==> config.mk <==
export PLATFORM = ihp-sg13g2
export DESIGN_NAME = vga_timing
export DESIGN_NICKNAME = d
export VERILOG_FILES = /design/src/rtl/vga_timing.sv
export SDC_FILE = /design/constraint.sdc
export NUM_CORES = 1
export LEC_CHECK = 0
export BUFFER_PORTS_ARGS = -buffer_cell sg13g2_buf_2
export CORE_MARGIN = 17
export CORE_UTILIZATION = 57
export DETAILED_ROUTE_END_ITERATION = 10
export PLACE_DENSITY_LB_ADDON = 0.2
export RECOVER_POWER = 100
export SLEW_MARGIN = 20
export SYNTH_ARGS = -nofsm -noshare
export SYNTH_HDL_FRONTEND = slang
export SYNTH_SLANG_ARGS = --single-unit
==> constraint.sdc <==
create_clock -name pixel_clk -period 1.6 [get_ports pixel_clk]
set_input_delay 0.08 -clock pixel_clk [delete_from_list [all_inputs] [get_ports pixel_clk]]
set_output_delay 0.08 -clock pixel_clk [all_outputs]
set_load 0.05 [all_outputs]
==> src/rtl/vga_timing.sv <==
`timescale 1ns/1ps
`default_nettype none
// ============================================================================
//  Module   : vga_timing
//  Brief    : 640x480@60 raster generator with divide-by-two pixel enable.
//  Revision : 1.0
// ============================================================================
module vga_timing #(
   parameter int H_ACTIVE = 640,
   parameter int H_FP     = 16,
   parameter int H_SYNC   = 96,
   parameter int H_BP     = 48,
   parameter int V_ACTIVE = 480,
   parameter int V_FP     = 10,
   parameter int V_SYNC   = 2,
   parameter int V_BP     = 33,
   parameter int SYNC_POL = 0
) (
   input  logic        pixel_clk,
   input  logic        reset,
   output logic        count,
   output logic [10:0] hcounter,
   output logic [10:0] vcounter,
   output logic        blank,
   output logic        hsync,
   output logic        vsync,
   output logic        frame_end
);

   localparam int H_TOTAL = H_ACTIVE + H_FP + H_SYNC + H_BP;
   localparam int V_TOTAL = V_ACTIVE + V_FP + V_SYNC + V_BP;

   localparam logic [10:0] C_H_LAST   = 11'(H_TOTAL - 1);
   localparam logic [10:0] C_V_LAST   = 11'(V_TOTAL - 1);
   localparam logic [10:0] C_H_ACT    = 11'(H_ACTIVE);
   localparam logic [10:0] C_V_ACT    = 11'(V_ACTIVE);
   localparam logic [10:0] C_HS_START = 11'(H_ACTIVE + H_FP);
   localparam logic [10:0] C_HS_END   = 11'(H_ACTIVE + H_FP + H_SYNC);
   localparam logic [10:0] C_VS_START = 11'(V_ACTIVE + V_FP);
   localparam logic [10:0] C_VS_END   = 11'(V_ACTIVE + V_FP + V_SYNC);
   localparam logic        C_SYNC_ON  = (SYNC_POL != 0);
   localparam logic        C_SYNC_OFF = !C_SYNC_ON;

   logic        count_q, count_d;
   logic [10:0] hcount_q, hcount_d;
   logic [10:0] vcount_q, vcount_d;
   logic        blank_q, blank_d;
   logic        hsync_q, hsync_d;
   logic        vsync_q, vsync_d;
   logic        frame_end_q, frame_end_d;

   always_comb begin
      count_d  = ~count_q;
      hcount_d = hcount_q;
      vcount_d = vcount_q;
      if (count_q) begin
         // >= rather than == so a corrupted value still wraps on this edge
         if (hcount_q >= C_H_LAST) begin
            hcount_d = 11'd0;
            if (vcount_q >= C_V_LAST) begin
               vcount_d = 11'd0;
            end else begin
               vcount_d = vcount_q + 11'd1;
            end
         end else begin
            hcount_d = hcount_q + 11'd1;
            if (vcount_q > C_V_LAST) begin
               vcount_d = 11'd0;
            end
         end
      end

      // Decodes use next-state counters so they line up with the counters.
      blank_d     = (hcount_d >= C_H_ACT) || (vcount_d >= C_V_ACT);
      hsync_d     = ((hcount_d >= C_HS_START) && (hcount_d < C_HS_END)) ? C_SYNC_ON : C_SYNC_OFF;
      vsync_d     = ((vcount_d >= C_VS_START) && (vcount_d < C_VS_END)) ? C_SYNC_ON : C_SYNC_OFF;
      frame_end_d = count_d && (hcount_d == C_H_LAST) && (vcount_d == C_V_LAST);
   end

   always_ff @(posedge pixel_clk) begin
      if (!reset) begin
         count_q     <= 1'b0;
         hcount_q    <= 11'd0;
         vcount_q    <= 11'd0;
         blank_q     <= 1'b0;
         hsync_q     <= C_SYNC_OFF;
         vsync_q     <= C_SYNC_OFF;
         frame_end_q <= 1'b0;
      end else begin
         count_q     <= count_d;
         hcount_q    <= hcount_d;
         vcount_q    <= vcount_d;
         blank_q     <= blank_d;
         hsync_q     <= hsync_d;
         vsync_q     <= vsync_d;
         frame_end_q <= frame_end_d;
      end
   end

   assign count     = count_q;
   assign hcounter  = hcount_q;
   assign vcounter  = vcount_q;
   assign blank     = blank_q;
   assign hsync     = hsync_q;
   assign vsync     = vsync_q;
   assign frame_end = frame_end_q;

endmodule
`default_nettype wire

==> results of run 1 <==
Yosys cell counts:
cell type | n | share of area (%)
dfrbpq_1 | 27 | 42
nor2_1 | 26 | 6.0
a21oi_1 | 19 | 5.5
o21ai_1 | 14 | 4.1
inv_1 | 12 | 2.1
nand3_1 | 12 | 3.5
nand2_1 | 11 | 2.5
nor3_1 | 11 | 3.2
a21o_1 | 8 | 3.2
and2_1 | 8 | 2.3
a221oi_1 | 7 | 3.2
nand4_1 | 5 | 1.7
xnor2_1 | 5 | 2.3
and4_1 | 4 | 1.9
buf_8 | 4 | 3.0
nor2b_1 | 4 | 1.2
or2_1 | 3 | 0.87
xor2_1 | 3 | 1.4
and3_1 | 2 | 0.81
buf_2 | 2 | 0.58
buf_4 | 2 | 0.93
mux2_1 | 2 | 1.2
nand3b_1 | 2 | 0.81
nor4_1 | 2 | 0.69
or4_1 | 2 | 0.93
a21oi_2 | 1 | 0.46
a22oi_1 | 1 | 0.35
and2_2 | 1 | 0.35
buf_1 | 1 | 0.23
nand2b_1 | 1 | 0.29
nand2b_2 | 1 | 0.46
nor2_2 | 1 | 0.35
nor3_2 | 1 | 0.52
nor4_2 | 1 | 0.69
tiehi | 1 | 0.23
logic make-up (layout without fill, tap and decap cells):
| kind of cell | after synthesis | in the layout | share of synthesized area [%] |
|---|---|---|---|
| DFF | 27 | 27 | 42.2 |
| muxes | 2 | 2 | 1.16 |
| and+or+nand+nor | 98 | 98 | 29.1 |
| other | 1 | 27 | 0.231 |
| xor gates and xnor gates | 8 | 8 | 3.70 |
| buffers and inverters | 21 | 72 | 6.83 |
| AOI/OAI and AO/OA | 50 | 50 | 16.8 |
flip-flops by register name, indices dropped and copies added (netlist names):
signal and cells:
hsync 1, vcounter 11, blank 1, count 1, hcounter 11, frame_end 1, vsync 1
worst paths after layout:
| path | start | slack (ps) | to | cells after the start |
|---|---|---|---|---|
| hold / removal | reset | 100 | vcounter[8] | 2 |
| hold reg to reg | hcounter[9] | 320 | hcounter[9] | 2 |
| setup / recovery | hcounter[2] | 70 | vsync | 8 |
| setup reg to reg | hcounter[2] | 70 | vsync | 8 |
area by class of cell:
cell class	count	area share, %
inverters	12	1.79
clock inverters	1	0.149
multi-input cells	158	43.6
tie cells	27	5.36
flip-flops and latches	27	36.3
clock buffers	5	1.98
repair buffers	54	10.9
critical path: stages (launching register included):
cell,delay (ps)
dfrbpq_1,230
and4_2,250
nand2_1,80
a221oi_1,180
buf_2,160
buf_1,90
o21ai_1,80
a221oi_1,180
nand4_1,130
layer usage:
| metal | part of all wire (%) | wire (µm) |
|---|---|---|
| Metal2 | 51 | 3160 |
| Metal3 | 44 | 2730 |
| Metal4 | 4.8 | 299 |
| Metal5 | 0.065 | 4 |
repair_timing:
action | in CTS | in global routing
resized for setup | 0 | 5
setup endpoints to repair | 0 | 2
setup buffers | 0 | 11
hold buffers | 0 | 0
per-stage QoR:
| stage | std cells | utilization (%) | cell area, µm² |
|---|---|---|---|
| after floorplan | 233 | - | 3320 |
| after global placement | 267 | 67.1 | 3540 |
| after detailed placement | 267 | 67.1 | 3540 |
| after CTS | 273 | 68.6 | 3620 |
| after global routing | 284 | 69.3 | 3660 |
| final | 284 | 69.3 | 3660 |
power groups by stage:
stage / Sequential (mW) / Clock [mW] / Combinational, mW
finish: 0.914 / 0.255 / 0.0449
global route: 0.913 / 0.289 / 0.0500
CTS: 0.913 / 0.266 / 0.0455
detailed placement: 0.926 / 0 / 0.0453
global placement: 0.926 / 0 / 0.0443
floorplan: 0.934 / 0 / 0.0266
==> results.md, run 1 <==
* Outcome: finished clean
* Total power per unit cell area at 332 nW/µm²
* Most common cell after layout, fill and taps aside: buf_1
* Num ports at 29
* Post-Synthesis Cells at 207
* CTS max path bufs at 2
* Clk sinks at 27
* Gr busiest metal: Metal2
* Final #Nets at 287
* Worst EP required at 1660 ps
* Power Total at 1.21 mW
* Place WS at 42.3 ps
* Tmin final at 1530 ps
* Filler cells at 277
* Vias in the first global route at 1,599
* Commonest cells after routing, fill and taps aside: 51 x buf_1, 27 x tiehi, 26 x nor2_1
* Vias per cell at 5.94
* Setup CP Type: reg -> reg
* Avg WL per Cell at 21.8 µm
* CP endpoint kind: flip-flop
* Port Buffers at 28
* Post-DP HPWL at 4.90 mm
* Netlist cell types at 35
* Worst Path Max Fanout at 7
* Routing usage on Metal3 at 10.8%
* Setup TNS at 0 ps
* Area grow syn2layout at 16.7%
* Share of cells above drive strength 1 at 6.34%
* Setup WS post-layout at 74.0 ps
* Max-cap violations at 0
* Via count at 1,686
* Metal2 GRT Util at 20.0%
* H-tree levels at 2
* CTS root buffer: buf_4
* Comb pwr share at 3.7%
* Sequential Power Share at 75.3%
* Clk slew on worst S/H paths at 50 ps
* HP Class: in -> reg
* DR iter-0 viols at 84
* Slew Limit Fails at 0
* Total Routing Usage GR at 7.38%
* Sw Ratio at 14.6%
* Setup Skew at 3.75 ps
* Total area of sequential cells at 1330 µm²
* RSZ-0062 raised after global routing: false
* Final WL at 6.20 mm
* CP arrival at 1590 ps
* Vert. Die Dim at 108 µm
* CTS tree: done
* First-pass DRT Iterations at 4
* Least-Margin Pin Slew at 228 ps
* Pins over their fanout limit at 0
* VDD IR max at 3.25 mV
* Die X at 108 µm
* First-pass GRT wire length at 9.97 mm
* CTS buffer count at 5
* Net switching power at 0.177 mW
* N_diodes at 0
* Period Utilization, post-route at 95.4%
* DRC violation count after routing at 0
* Antenna-violating nets left at 0
* Worst skew pair latency at 200 ps
* Startpoint Class: flip-flop
* Int Power at 1.04 mW
* Max Fclk at 655 MHz
* GRT Metal4 Usage at 0%
* Post-synthesis sequential area ratio at 42.2%
* Cell Rows at 19
* CORE AREA at 5270 µm²
* Synthesis-stage register bit count at 27
* Setup-failing EPs final at 0
* Congestion Overflow GR at 0
* Tapcells at 0
* YS warnings at 1
* Syn_area_per_cell at 15.1 µm²
* Initial Util at 59.4%
* Multi-input logic area at 1590 µm²
* DIE AREA at 11,700 µm²
* Pin count of the biggest net entering global routing at 9
* Initial antenna violation count at 0
* Final Hold Vio Count at 0
* Clock power share at 21.0%
* Headroom to the max-slew limit at 90.9%
* Worst hold margin at 97.9 ps
* P_leak at 112 nW
* GP Congestion at 0.473
* Mapped Area at 3140 µm²
No activity file was read; power rests on OpenSTA's default activity.
==> run 2, diff against run 1 <==
- CORE_MARGIN: 17 -> not set
==> results.md, run 2 (synthesized netlist as in run 1, its figures left out) <==
* RSZ-0062 raised after global routing: false
* HP Class: in -> reg
* Metal2 GRT Util at 20.4%
* First-pass DRT Iterations at 4
* Startpoint Class: flip-flop
* Worst skew pair latency at 200 ps
* Tapcells at 0
* Final WL at 6.16 mm
* CTS max path bufs at 2
* DR iter-0 viols at 131
* Least-Margin Pin Slew at 226 ps
* Total Routing Usage GR at 7.57%
* Vert. Die Dim at 109 µm
* Hold buffers post-CTS at 0
* Outcome: finished clean
* Num ports at 29
* H-tree levels at 2
* Avg WL per Cell at 22.3 µm
* Final #Nets at 279
* Via count at 1,640
* Vias per cell at 5.94
* Initial antenna violation count at 0
* WP buf/inv at 1
* GP Congestion at 0.481
* CP Cell Sequence: buf_1 -> and4_1 -> nand3_1 -> nor2_1 -> o21ai_1 -> nor4_1 -> and4_1
* Fin cells at 276
* DRC violation count after routing at 0
* CORE AREA at 5270 µm²
* Commonest cells after routing, fill and taps aside: 44 x buf_1, 27 x dfrbpq_1, 27 x tiehi
* Resize count post-CTS at 0
* Vias in the first global route at 1,627
* Setup TNS at 0 ps
* CP endpoint kind: flip-flop
* Congestion Overflow GR at 0
* Inst Count DP at 270
* Port Buffers at 28
* CTS root buffer: buf_4
* Setup-failing EPs final at 0
* Initial Util at 59.4%
* N_diodes at 0
* Final Hold Vio Count at 0
* Slew Limit Fails at 0
* Worst Path Max Fanout at 5
* Area grow syn2layout at 14.6%
* Gr busiest metal: Metal2
* Die X at 109 µm
* Setup Skew at 3.35 ps
* CTS buffer count at 5
* Total power per unit cell area at 338 nW/µm²
* Share of cells above drive strength 1 at 5.07%
* Max Fclk at 683 MHz
* Post-DP HPWL at 5.05 mm
* Most used cell, CP: and4_1
* First-pass GRT wire length at 10.2 mm
* Setup CP Type: reg -> reg
* Clk sinks at 27
* Cell Rows at 19
* Filler cells at 296
* CTS tree: done
* CP arrival at 1540 ps
* Max stage delay on crit path at 210 ps
* Antenna-violating nets left at 0
* Tmin final at 1460 ps
* DIE AREA at 11,900 µm²
* Pin count of the biggest net entering global routing at 9
* Worst EP required at 1680 ps
* Clk slew on worst S/H paths at 50 ps
* Top delay family on crit path: simple AND/OR/NAND/NOR gates
* Post-CTS Setup Inserts at 0
* Max-cap violations at 0
* Routing usage on Metal3 at 11.1%
* CP max-delay cell: dfrbpq_1
* Period Utilization, post-route at 91.5%
* Most common cell after layout, fill and taps aside: buf_1
* Pins over their fanout limit at 0
* Headroom to the max-slew limit at 91.0%
* GRT Metal4 Usage at 0.121%
* VDD IR max at 3.20 mV
* P_leak at 113 nW
-- run 2: area by class of cell --
cell class	instances	area, µm²	area share (%)
Clock buffer	5	72.6	2.02
Clock inverter	1	5.44	0.152
Inverter	12	65.3	1.82
Multi-Input combinational cell	158	1590	44.3
Sequential cell	27	1320	36.8
Tie cell	27	196	5.45
Timing Repair Buffer	46	337	9.39
-- run 2: path summary, 6_finish.rpt --
kind / depth (start not counted) / slack, ps / from / end
max reg2reg: 7 / 140 / hcounter[6] / frame_end
min: 2 / 80 / reset / vcounter[8]
min reg2reg: 2 / 310 / hcounter[9] / hcounter[9]
max: 7 / 140 / hcounter[6] / frame_end
-- run 2: worst reg2reg max path: cells and delay by family (launching register included) --
family | cells | stage delay [ps]
and+or+nand+nor | 5 | 940
DFF | 1 | 210
buffers and inverters | 1 | 130
AOI/OAI and AO/OA | 1 | 80
-- run 2: layer usage --
layer,vias up,routed length (µm)
Metal2,708,3100
Metal4,2,306
Metal5,-,11
Metal3,61,2740
Metal1,869,-
-- run 2: power breakdown --
part           total, mW  internal [mW]  switching (mW)
sequential         0.915          0.909         0.00544
combinational     0.0440        0.00852          0.0354
clock              0.255          0.117           0.137
total               1.21           1.04           0.178
-- run 2: metrics by stage --
step / util, % / instance area, µm² / power [mW] / hold slack, ps / worst slack (ps)
CTS: 69.0 / 3640 / 1.22 / 68.3 / 108
global route: 68.1 / 3590 / 1.25 / 71.0 / 6.24
global placement: 67.5 / 3560 / 0.970 / 279 / 137
detailed placement: 67.5 / 3560 / 0.971 / 279 / 122
floorplan: - / 3320 / 0.961 / 167 / 117
finish: 68.1 / 3590 / 1.21 / 75.2 / 135
